--- src/rtl/trace_pkg.sv ---
// Shared types for the write-back trace capture stage: entry kinds and the packed trace entry.
package trace_pkg;

  localparam logic KIND_GRF = 1'b0;
  localparam logic KIND_DM  = 1'b1;

  typedef struct packed {
    logic        kind;
    logic [31:0] pc;
    logic [31:0] addr;
    logic [31:0] data;
  } trace_entry_t;

endpackage

--- src/rtl/wb_trace_fifo_if.sv ---
// Core-side write strobes, consumer-side trace stream and status of the trace FIFO.
interface wb_trace_fifo_if #(
  parameter int unsigned DEPTH = 16,
  parameter int unsigned CNT_W = 16
) ();

  localparam int unsigned CountW = $clog2(DEPTH) + 1;

  logic [31:0]       pc;
  logic              grf_we;
  logic [4:0]        grf_addr;
  logic [31:0]       grf_wdata;
  logic              dm_we;
  logic [31:0]       dm_addr;
  logic [31:0]       dm_wdata;

  logic              out_valid;
  logic              out_ready;
  logic              out_kind;
  logic [31:0]       out_pc;
  logic [31:0]       out_addr;
  logic [31:0]       out_data;

  logic [CountW-1:0] count;
  logic              overflow;
  logic [CNT_W-1:0]  drop_cnt;

  modport master (
    output pc, grf_we, grf_addr, grf_wdata, dm_we, dm_addr, dm_wdata, out_ready,
    input  out_valid, out_kind, out_pc, out_addr, out_data, count, overflow, drop_cnt
  );

  modport slave (
    input  pc, grf_we, grf_addr, grf_wdata, dm_we, dm_addr, dm_wdata, out_ready,
    output out_valid, out_kind, out_pc, out_addr, out_data, count, overflow, drop_cnt
  );

endinterface

--- src/rtl/trace_fifo_2w1r.sv ---
// In-order FIFO with two write ports (port 0 is older) and one read port; the caller never
// writes more entries than there are free slots.
module trace_fifo_2w1r #(
  parameter int unsigned DEPTH = 16,
  parameter type entry_t = trace_pkg::trace_entry_t
) (
  input  logic                     clk,
  input  logic                     reset,
  input  logic                     wr_en0,
  input  entry_t                   wr_data0,
  input  logic                     wr_en1,
  input  entry_t                   wr_data1,
  input  logic                     rd_en,
  output entry_t                   head,
  output entry_t                   last,
  output logic [$clog2(DEPTH):0]   count
);

  localparam int unsigned AddrW = $clog2(DEPTH);

  entry_t           mem_q [DEPTH];
  logic [AddrW-1:0] wr_ptr_q, wr_ptr_d;
  logic [AddrW-1:0] rd_ptr_q, rd_ptr_d;
  logic [AddrW-1:0] wr_addr1, last_ptr;
  logic [AddrW:0]   count_q, count_d;

  always_comb begin
    wr_addr1 = wr_ptr_q + AddrW'(wr_en0);
    wr_ptr_d = wr_ptr_q + AddrW'(wr_en0) + AddrW'(wr_en1);
    rd_ptr_d = rd_ptr_q + AddrW'(rd_en);
    count_d  = count_q + (AddrW+1)'(wr_en0) + (AddrW+1)'(wr_en1) - (AddrW+1)'(rd_en);
    // Slot behind the read pointer holds the last popped entry; writes cannot reach it
    // while the FIFO is empty because DEPTH >= 4.
    last_ptr = rd_ptr_q - AddrW'(1);
  end

  always_ff @(posedge clk or negedge reset) begin
    if (!reset) begin
      wr_ptr_q <= '0;
      rd_ptr_q <= '0;
      count_q  <= '0;
      for (int unsigned i = 0; i < DEPTH; i++) begin
        mem_q[i] <= '0;
      end
    end else begin
      wr_ptr_q <= wr_ptr_d;
      rd_ptr_q <= rd_ptr_d;
      count_q  <= count_d;
      if (wr_en0) mem_q[wr_ptr_q] <= wr_data0;
      if (wr_en1) mem_q[wr_addr1] <= wr_data1;
    end
  end

  assign head  = mem_q[rd_ptr_q];
  assign last  = mem_q[last_ptr];
  assign count = count_q;

endmodule

--- src/rtl/wb_trace_fifo.sv ---
// Write-back trace capture: filters GRF/DM write strobes into trace entries (DM before GRF),
// buffers them in order and accounts for entries dropped when the FIFO is full.
module wb_trace_fifo
  import trace_pkg::*;
#(
  parameter int unsigned DEPTH = 16,
  parameter int unsigned CNT_W = 16
) (
  input  logic            clk,
  input  logic            reset,
  wb_trace_fifo_if.slave  bus
);

  localparam int unsigned AddrW = $clog2(DEPTH);

  logic             dm_ev, grf_ev, out_valid, pop;
  logic [AddrW:0]   count, free;
  logic             wr_en0, wr_en1;
  trace_entry_t     dm_entry, grf_entry, wr_data0, wr_data1, head, last, shown;
  logic [1:0]       n_ev, n_wr, n_drop;
  logic             overflow_q, overflow_d;
  logic [CNT_W-1:0] drop_cnt_q, drop_cnt_d;
  logic [CNT_W:0]   drop_sum;

  always_comb begin
    dm_ev  = bus.dm_we;
    grf_ev = bus.grf_we && (bus.grf_addr != 5'd0);

    dm_entry  = '{kind: KIND_DM, pc: bus.pc, addr: bus.dm_addr, data: bus.dm_wdata};
    grf_entry = '{kind: KIND_GRF, pc: bus.pc, addr: {27'd0, bus.grf_addr},
                  data: bus.grf_wdata};

    out_valid = (count != '0);
    pop       = out_valid && bus.out_ready;
    free      = (AddrW+1)'(DEPTH) - count + (AddrW+1)'(pop);

    // Port 0 takes the first event in DM-then-GRF order, so a single free slot keeps DM.
    wr_data0 = dm_ev ? dm_entry : grf_entry;
    wr_data1 = grf_entry;
    wr_en0   = (dm_ev || grf_ev) && (free != '0);
    wr_en1   = dm_ev && grf_ev && (free > (AddrW+1)'(1));

    n_ev   = {1'b0, dm_ev} + {1'b0, grf_ev};
    n_wr   = {1'b0, wr_en0} + {1'b0, wr_en1};
    n_drop = n_ev - n_wr;

    overflow_d = overflow_q || (n_drop != 2'd0);
    drop_sum   = {1'b0, drop_cnt_q} + (CNT_W+1)'(n_drop);
    drop_cnt_d = drop_sum[CNT_W] ? '1 : drop_sum[CNT_W-1:0];

    shown = out_valid ? head : last;
  end

  always_ff @(posedge clk or negedge reset) begin
    if (!reset) begin
      overflow_q <= 1'b0;
      drop_cnt_q <= '0;
    end else begin
      overflow_q <= overflow_d;
      drop_cnt_q <= drop_cnt_d;
    end
  end

  trace_fifo_2w1r #(
    .DEPTH   (DEPTH),
    .entry_t (trace_entry_t)
  ) u_fifo (
    .clk      (clk),
    .reset    (reset),
    .wr_en0   (wr_en0),
    .wr_data0 (wr_data0),
    .wr_en1   (wr_en1),
    .wr_data1 (wr_data1),
    .rd_en    (pop),
    .head     (head),
    .last     (last),
    .count    (count)
  );

  assign bus.out_valid = out_valid;
  assign bus.out_kind  = shown.kind;
  assign bus.out_pc    = shown.pc;
  assign bus.out_addr  = shown.addr;
  assign bus.out_data  = shown.data;
  assign bus.count     = count;
  assign bus.overflow  = overflow_q;
  assign bus.drop_cnt  = drop_cnt_q;

endmodule

--- src/flat_wrapper.sv ---
// flat-port wrapper written by rule: the top's interface ports become plain ports
module wb_trace_fifo_flat import trace_pkg::*;
#(
  parameter int unsigned DEPTH = 16,
  parameter int unsigned CNT_W = 16
)
  (clk, reset, bus_pc, bus_grf_we, bus_grf_addr, bus_grf_wdata, bus_dm_we, bus_dm_addr, bus_dm_wdata, bus_out_ready, bus_out_valid, bus_out_kind, bus_out_pc, bus_out_addr, bus_out_data, bus_count, bus_overflow, bus_drop_cnt);
  wb_trace_fifo_if #(.DEPTH(DEPTH), .CNT_W(CNT_W)) bus_i ();
  input  logic clk;
  input  logic reset;
  input wire logic [$bits(bus_i.pc)-1:0] bus_pc;
  input wire logic [$bits(bus_i.grf_we)-1:0] bus_grf_we;
  input wire logic [$bits(bus_i.grf_addr)-1:0] bus_grf_addr;
  input wire logic [$bits(bus_i.grf_wdata)-1:0] bus_grf_wdata;
  input wire logic [$bits(bus_i.dm_we)-1:0] bus_dm_we;
  input wire logic [$bits(bus_i.dm_addr)-1:0] bus_dm_addr;
  input wire logic [$bits(bus_i.dm_wdata)-1:0] bus_dm_wdata;
  input wire logic [$bits(bus_i.out_ready)-1:0] bus_out_ready;
  output wire logic [$bits(bus_i.out_valid)-1:0] bus_out_valid;
  output wire logic [$bits(bus_i.out_kind)-1:0] bus_out_kind;
  output wire logic [$bits(bus_i.out_pc)-1:0] bus_out_pc;
  output wire logic [$bits(bus_i.out_addr)-1:0] bus_out_addr;
  output wire logic [$bits(bus_i.out_data)-1:0] bus_out_data;
  output wire logic [$bits(bus_i.count)-1:0] bus_count;
  output wire logic [$bits(bus_i.overflow)-1:0] bus_overflow;
  output wire logic [$bits(bus_i.drop_cnt)-1:0] bus_drop_cnt;
  assign bus_i.pc = bus_pc;
  assign bus_i.grf_we = bus_grf_we;
  assign bus_i.grf_addr = bus_grf_addr;
  assign bus_i.grf_wdata = bus_grf_wdata;
  assign bus_i.dm_we = bus_dm_we;
  assign bus_i.dm_addr = bus_dm_addr;
  assign bus_i.dm_wdata = bus_dm_wdata;
  assign bus_i.out_ready = bus_out_ready;
  assign bus_out_valid = bus_i.out_valid;
  assign bus_out_kind = bus_i.out_kind;
  assign bus_out_pc = bus_i.out_pc;
  assign bus_out_addr = bus_i.out_addr;
  assign bus_out_data = bus_i.out_data;
  assign bus_count = bus_i.count;
  assign bus_overflow = bus_i.overflow;
  assign bus_drop_cnt = bus_i.drop_cnt;
  wb_trace_fifo #(.DEPTH(DEPTH), .CNT_W(CNT_W)) u_core (.clk(clk), .reset(reset), .bus(bus_i));
endmodule
--- config.mk ---
export PLATFORM = asap7
export DESIGN_NAME = wb_trace_fifo_flat
export DESIGN_NICKNAME = d
export VERILOG_FILES = /design/src/rtl/trace_pkg.sv /design/src/rtl/wb_trace_fifo_if.sv /design/src/rtl/trace_fifo_2w1r.sv /design/src/rtl/wb_trace_fifo.sv /design/src/flat_wrapper.sv
export SDC_FILE = /design/constraint.sdc
export NUM_CORES = 2
export LEC_CHECK = 0
export BUFFER_PORTS_ARGS = -buffer_cell BUFx2_ASAP7_75t_R
export CAP_MARGIN = 10
export CELL_PAD_IN_SITES_DETAIL_PLACEMENT = 2
export CELL_PAD_IN_SITES_GLOBAL_PLACEMENT = 2
export CORE_MARGIN = 1
export CORE_UTILIZATION = 39
export CORNER = BC
export DETAILED_ROUTE_END_ITERATION = 12
export PLACE_DENSITY = 0.78
export SLEW_MARGIN = 20
export SYNTH_ARGS = -nofsm -noshare
export SYNTH_HDL_FRONTEND = slang
export SYNTH_SLANG_ARGS = --single-unit
--- constraint.sdc ---
# times in ps, capacitances in fF
create_clock -name clk -period 390 [get_ports clk]
set_input_delay 39 -clock clk [delete_from_list [all_inputs] [get_ports clk]]
set_output_delay 39 -clock clk [all_outputs]
set_load 1 [all_outputs]
**Word-level counts from Yosys, hierarchy flattened**

Index checks and enable logic that the tools add are counted.

- Register bits: 1582
- Latch bits: 0
- Bits in writable memories: 0
- ROM bits: 0
- Input port bits: 138
- Output and inout port bits: 120
- Memories kept: 0

- Add/subtract/negate cells: 13
- Multiply operators: 0
- Divide/modulo/power cells: 0
- Order comparisons: 7
- Equality and inequality tests: 0
- Shift operators: 0
- Multiplexer cells: 17
- Bitwise logic cells: 4
- Reductions and logical operators: 13

Operators with widths:

| kind | count |
|---|---|
| $bwmux 1552 | 2 |
| $mux 1552 | 2 |
| $bmux 97 s4 | 2 |
| $demux 97 s4 | 2 |
| $mux 97 | 8 |
| $ge 5x5->1 const B | 4 |
| $not 4->5 | 4 |
| $add 16x2->17 | 1 |
| $mux 16 | 1 |
| $add 5x1->5 | 3 |
| $reduce_bool 5->1 | 3 |
| $add 4x1->4 | 3 |
| $lt 5x1->1 const B | 2 |
| $logic_and 1x1->1 | 7 |
| $gt 5x1->1 const B | 1 |
| $sub 5x1->5 | 1 |
| $sub 5x5->5 const A | 1 |
| $add 1x1->2 | 2 |
| $sub 4x1->4 const B | 1 |
| $logic_or 1x1->1 | 2 |
| $reduce_bool 2->1 | 1 |
| $sub 2x2->2 | 1 |

**Longest topological paths before layout**

- Depth in word-level cells: 13
- Gate-level depth with buffers: 15
- Depth with buffers taken out: 12

**Hierarchy**

From an unflattened synthesis, not the netlist that was laid out.

- Cells, all modules: 11520
- Area total of the unflattened synthesis: 1559.608 um2

Modules (own cells, without submodules):

| module | instances | cells an instance | area each (um2) | sequential area each (um2) |
|---|---|---|---|---|
| trace_fifo_2w1r | 1 | 11057 | 1513.900 | 593.260 |
| wb_trace_fifo | 1 | 463 | 45.708 | 6.444 |

**Least setup slack after synthesis**

Ideal clock, no wire load.

- Path type: in2reg
- Start: input port bus_out_ready
- End: register u_core.drop_cnt_q[2] (netlist: u_core.bus.drop_cnt[2])
- Setup time: 14.6 ps
- Arrival time: 390.6 ps
- Data required time: 375.4 ps
- Slack: -15.2 ps
- Cell stages on the path: 15
- Path buffers: 4
- Path through: BUFx2 XNOR2x2 OR3x1 BUFx2 OR3x1 OA211x2 NOR2x1 FAx1 OR5x1 OR3x1 OR2x2 BUFx2 NOR2x1 BUFx2 OR2x2

- Word-level cells in the longest chain between the ends: 8
- Elaborated cells on any way between the ends: 10
- Classes of those cells: add/sub (4); order compare (1); mux (1); reduce/logical (4)

RTL lines:

| item | RTL line | source |
|---|---|---|
| start, declared | flat_wrapper.sv:18 | `input wire logic [$bits(bus_i.out_ready)-1:0] bus_out_ready;` |
| $logic_and 1x1->1 (*) | wb_trace_fifo.sv:34 | `pop = out_valid && bus.out_ready;` |
| $add 5x1->5 (*) | wb_trace_fifo.sv:35 | `free = (AddrW+1)'(DEPTH) - count + (AddrW+1)'(pop);` |
| $gt 5x1->1 / $reduce_bool 5->1 (equally long branches) | wb_trace_fifo.sv:41, wb_trace_fifo.sv:40 |  |
| $logic_and 1x1->1 (on tied branches) | wb_trace_fifo.sv:41, wb_trace_fifo.sv:40 |  |
| $add 1x1->2 (*) | wb_trace_fifo.sv:44 | `n_wr = {1'b0, wr_en0} + {1'b0, wr_en1};` |
| $sub 2x2->2 (*) | wb_trace_fifo.sv:45 | `n_drop = n_ev - n_wr;` |
| $add 16x2->17 (*) | wb_trace_fifo.sv:48 | `drop_sum = {1'b0, drop_cnt_q} + (CNT_W+1)'(n_drop);` |
| $mux 16 (*) | wb_trace_fifo.sv:49 | `drop_cnt_d = drop_sum[CNT_W] ? '1 : drop_sum[CNT_W-1:0];` |
| via u_core.drop_cnt_d[2] | wb_trace_fifo.sv:22 | `logic [CNT_W-1:0] drop_cnt_q, drop_cnt_d;` |
| end signal, assigned | wb_trace_fifo.sv:60 | `drop_cnt_q <= drop_cnt_d;` |
| end, declared | wb_trace_fifo.sv:22 |  |

Mark *: on every way through the listed nets, which the timed path passes. The rest lies on a longest branch.

**Final worst setup path**

- Start: register u_core.u_fifo.rd_ptr_q[3]
- End: output port bus_out_addr[13]

- Word-level cells in the longest chain between the ends: 6
- Elaborated cells on any way between the ends: 10
- Classes of those cells: add/sub (1); mux (7); bitwise (2)

RTL lines:

| item | RTL line | source |
|---|---|---|
| start, declared | trace_fifo_2w1r.sv:23 | `logic [AddrW-1:0] rd_ptr_q, rd_ptr_d;` |
| start signal, assigned | trace_fifo_2w1r.sv:47 | `rd_ptr_q <= rd_ptr_d;` |
| $sub 4x1->4 | trace_fifo_2w1r.sv:34 | `last_ptr = rd_ptr_q - AddrW'(1);` |
| $not 4->5 (not written as such) | trace_fifo_2w1r.sv:55 | `assign last = mem_q[last_ptr];` |
| $bmux 97 s4 | trace_fifo_2w1r.sv:55 |  |
| $mux 97 (not written as such) (2 in a row) | trace_fifo_2w1r.sv:55 |  |
| $mux 97 (*) | wb_trace_fifo.sv:51 | `shown = out_valid ? head : last;` |
| end, declared | flat_wrapper.sv:22 | `output wire logic [$bits(bus_i.out_addr)-1:0] bus_out_addr;` |

Mark *: on every way between the ends. The rest lies on a longest branch, timed or not. The select of a mux whose other input is x is not followed.

==> impl_metrics.json <==
{
  "status": "finished, violations left",
  "violations": "slew limit, setup timing",
  "tightest_slew_ps": 321,
  "grt_pass1_vias": 120360,
  "dr.first_iter.drc_count": 3667,
  "ir_worst_vdd_v": 0.0119,
  "antenna_left": 0,
  "worstPathCellList": "BUFx3 -> INVx3 -> BUFx10 -> OA211x2 -> OR3x1 -> OA211x2 -> AOI221x1 -> BUFx3",
  "drt-wirelength-per-cell_um": 4.61,
  "gr-usage-all-layers": 0.174,
  "crit_slowest_cell": "OA211x2",
  "cts_tree": "built",
  "cp_data_required_time_ps": 351,
  "path_max_fanout": 63,
  "portBuffers": 257,
  "hold_slack_ps": 10.6,
  "ys_warn_count": 1,
  "ys.flop_type": "DFFASRHQNx1",
  "grt_max_degree": 89,
  "drc": 0,
  "vias": 138903,
  "nets": 13226,
  "gp_congestion": 0.600,
  "die_width_um": 64.4,
  "p_leak_nw": 893,
  "ys_seq_area_frac": 0.395,
  "synth_seq_cells": 1582,
  "area_growth_pct": 13.8,
  "slew_headroom": -0.00320,
  "top_layer_used": "M7",
  "hpwl_um": 37300,
  "critPathKind": "flop to output port",
  "dr_wl_m3_um": 32200,
  "holdCritPathClass": "input pin to asynchronous set/reset pin",
  "core_area_sq_um": 3870,
  "diodes": 0,
  "cts-buffers-inserted": 97,
  "die_area_sq_um": 4150,
  "initial_utilization": 0.392,
  "netlist_instances": 11135,
  "path_buf_inv": 4,
  "grt-ovfl-total": 0,
  "wirelength_um": 63800,
  "arrival_ps": 443,
  "timing.final.crit_share": 1.24,
  "routed-wl-m4_um": 9290,
  "cts.clk_slew.worst_paths_ps": 14,
  "vias_per_cell": 10.0,
  "max_freq_mhz": 2070,
  "ioPinCount": 258,
  "stdcell_count": 13851,
  "synth_area_sq_um": 1520,
  "drt-m2-wl_um": 20300,
  "start_kind": "flop",
  "placed_cells_incl_taps": 12964,
  "htree_levels": 3,
  "drv_cap": 0,
  "drive_gt1_frac": 0.342,
  "finalWorstPathRequiredPeriod_ps": 482,
  "clkLatencyLatePin_ps": 103,
  "cp-end-kind": "output port",
  "rsz0062_at_grt": "true",
  "synth.distinct_cells": 44,
  "cts_sinks": 1582,
  "hold_viol": 0,
  "timing.final.ws_setup_ps": -92.4,
  "die_y_um": 64.4,
  "slew_viol_final": 4,
  "grt_pass1_wl_um": 85900,
  "most-common-layout-cells": "DFFASRHQNx1, TIEHIx1, OA211x2",
  "root_buffer": "BUFx16f",
  "setup_viol": 123,
  "critPathMaxStageDelay_ps": 81,
  "powerDensity_nw_per_um2": 30100,
  "ys_async_sr_fraction": 1.00,
  "cts_max_path_buffers": 4,
  "dr.pass1.iters": 9,
  "syn_avg_cell_area_sq_um": 0.136,
  "skew_ps": 11.2,
  "worst_path_dominant_cell_family": "compound AO/OA/AOI/OAI gates",
  "rows": 230
}
[Yosys cell counts, drive strengths merged, types with 35 or more instances]
cell type | instances | share of area
NAND2 | 1465 | 0.084
AND3 | 326 | 0.019
AO211 | 35 | 0.0054
OA222 | 121 | 0.014
AO22 | 147 | 0.013
NOR2 | 396 | 0.023
OAI22 | 44 | 0.0042
OA21 | 426 | 0.029
OAI21 | 77 | 0.0059
DFFASRHQN | 1582 | 0.40
OR3 | 261 | 0.015
AND2 | 369 | 0.021
OR2 | 169 | 0.0097
INV | 682 | 0.020
OA211 | 1539 | 0.12
AOI211 | 161 | 0.019
AO221 | 436 | 0.042
AO222 | 42 | 0.0048
BUF | 1266 | 0.063
AO21 | 1491 | 0.086
[power by group]
part | switching (mW) | internal, mW | total [mW]
Sequential | 3.26 | 10.9 | 14.2
Combinational | 14.7 | 16.9 | 31.6
Clock | 2.52 | 3.72 | 6.24
Total | 20.5 | 31.6 | 52.1
[flip-flops by register name, summed over array words and instances, names as in the netlist]
signal                  cells
u_core.u_fifo.mem_q      1552
u_core.bus.drop_cnt        16
u_core.u_fifo.wr_ptr_q      4
u_core.u_fifo.count         5
u_core.bus.overflow         1
u_core.u_fifo.rd_ptr_q      4
[worst min-delay path, cell delays in order]
cell and delay [ps]:
BUFx2 10, BUFx2 11, BUFx2 11, BUFx2 12, BUFx8 20, BUFx6f 25
[kinds of logic (layout without fill, tap and decap cells)]
group,after synthesis,in the layout,synth area share
DFF,1582,1582,0.395
other,1,1582,0.0000288
xor gates and xnor gates,16,16,0.00170
AOI/OAI and AO/OA,4572,4572,0.346
adders and majority gates,3,3,0.000403
and+or+nand+nor,3013,3017,0.174
buffers and inverters,1948,2387,0.0822
[per-layer routing]
layer  GRT usage  vias to the layer above
M1             -                    42414
M5        0.0335                       34
M3         0.375                    13606
M6      0.000283                       12
M2         0.391                    81638
M4        0.0464                     1199
M7      0.000837                        -
[final cells by class]
| cell class | instances | area [sq um] |
|---|---|---|
| Sequential cell | 1582 | 600 |
| Fill cell | 23537 | 2140 |
| Clock inverter | 40 | 4.39 |
| Multi-Input combinational cell | 7608 | 797 |
| Inverter | 682 | 30.2 |
| Timing Repair Buffer | 1531 | 159 |
| Tie cell | 1582 | 69.2 |
| Timing Repair inverter | 1 | 0.0875 |
| Clock buffer | 133 | 47.7 |
| Tap cell | 692 | 20.2 |
[repair_timing]
item / in CTS / in global routing
endpoints found under the setup margin: 98 / 117
pin swaps: 45 / 122
hold buffers: 521 / 1
endpoints found under the hold margin: 1890 / 3
gates cloned: 15 / 47
setup buffers: 45 / 85
resized for setup: 194 / 259
[metrics by stage]
stage | TNS, ps | power [mW] | setup slack [ps] | util | cell area [sq um]
6_report | -5626 | 52.1 | -92.4 | 0.446 | 1730
5_1_grt | -6115 | 53.1 | -101 | 0.446 | 1730
4_1_cts | -5497 | 50.2 | -61.6 | 0.440 | 1700
3_5_place_dp | 0 | 43.1 | 7.25 | 0.412 | 1600
3_3_place_gp | 0 | 42.6 | 10.2 | 0.412 | 1600
2_1_floorplan | 0 | 37.6 | 0.648 | - | 1590
[path summary, 6_finish.rpt]
| check | start | endpoint | slack (ps) | cells past startpoint |
|---|---|---|---|---|
| worst max-delay path | u_core.u_fifo.rd_ptr_q[3]$_DFF_PN0_ | bus_out_addr[13] | -92 | 8 |
| worst min-delay path | reset | u_core.u_fifo.mem_q[857]$_DFF_PN0_ | 11 | 6 |
| worst max register to register | u_core.u_fifo.count[1]$_DFF_PN0_ | u_core.u_fifo.mem_q[639]$_DFF_PN0_ | -36 | 9 |
| worst min register to register | u_core.u_fifo.mem_q[1452]$_DFF_PN0_ | u_core.u_fifo.mem_q[1452]$_DFF_PN0_ | 42 | 1 |
| max in group asynchronous | reset | u_core.u_fifo.mem_q[1374]$_DFF_PN0_ | 174 | 8 |
| min in group clk | bus_pc[4] | u_core.u_fifo.mem_q[844]$_DFF_PN0_ | 19 | 6 |
(Power assumes the default switching activity.)
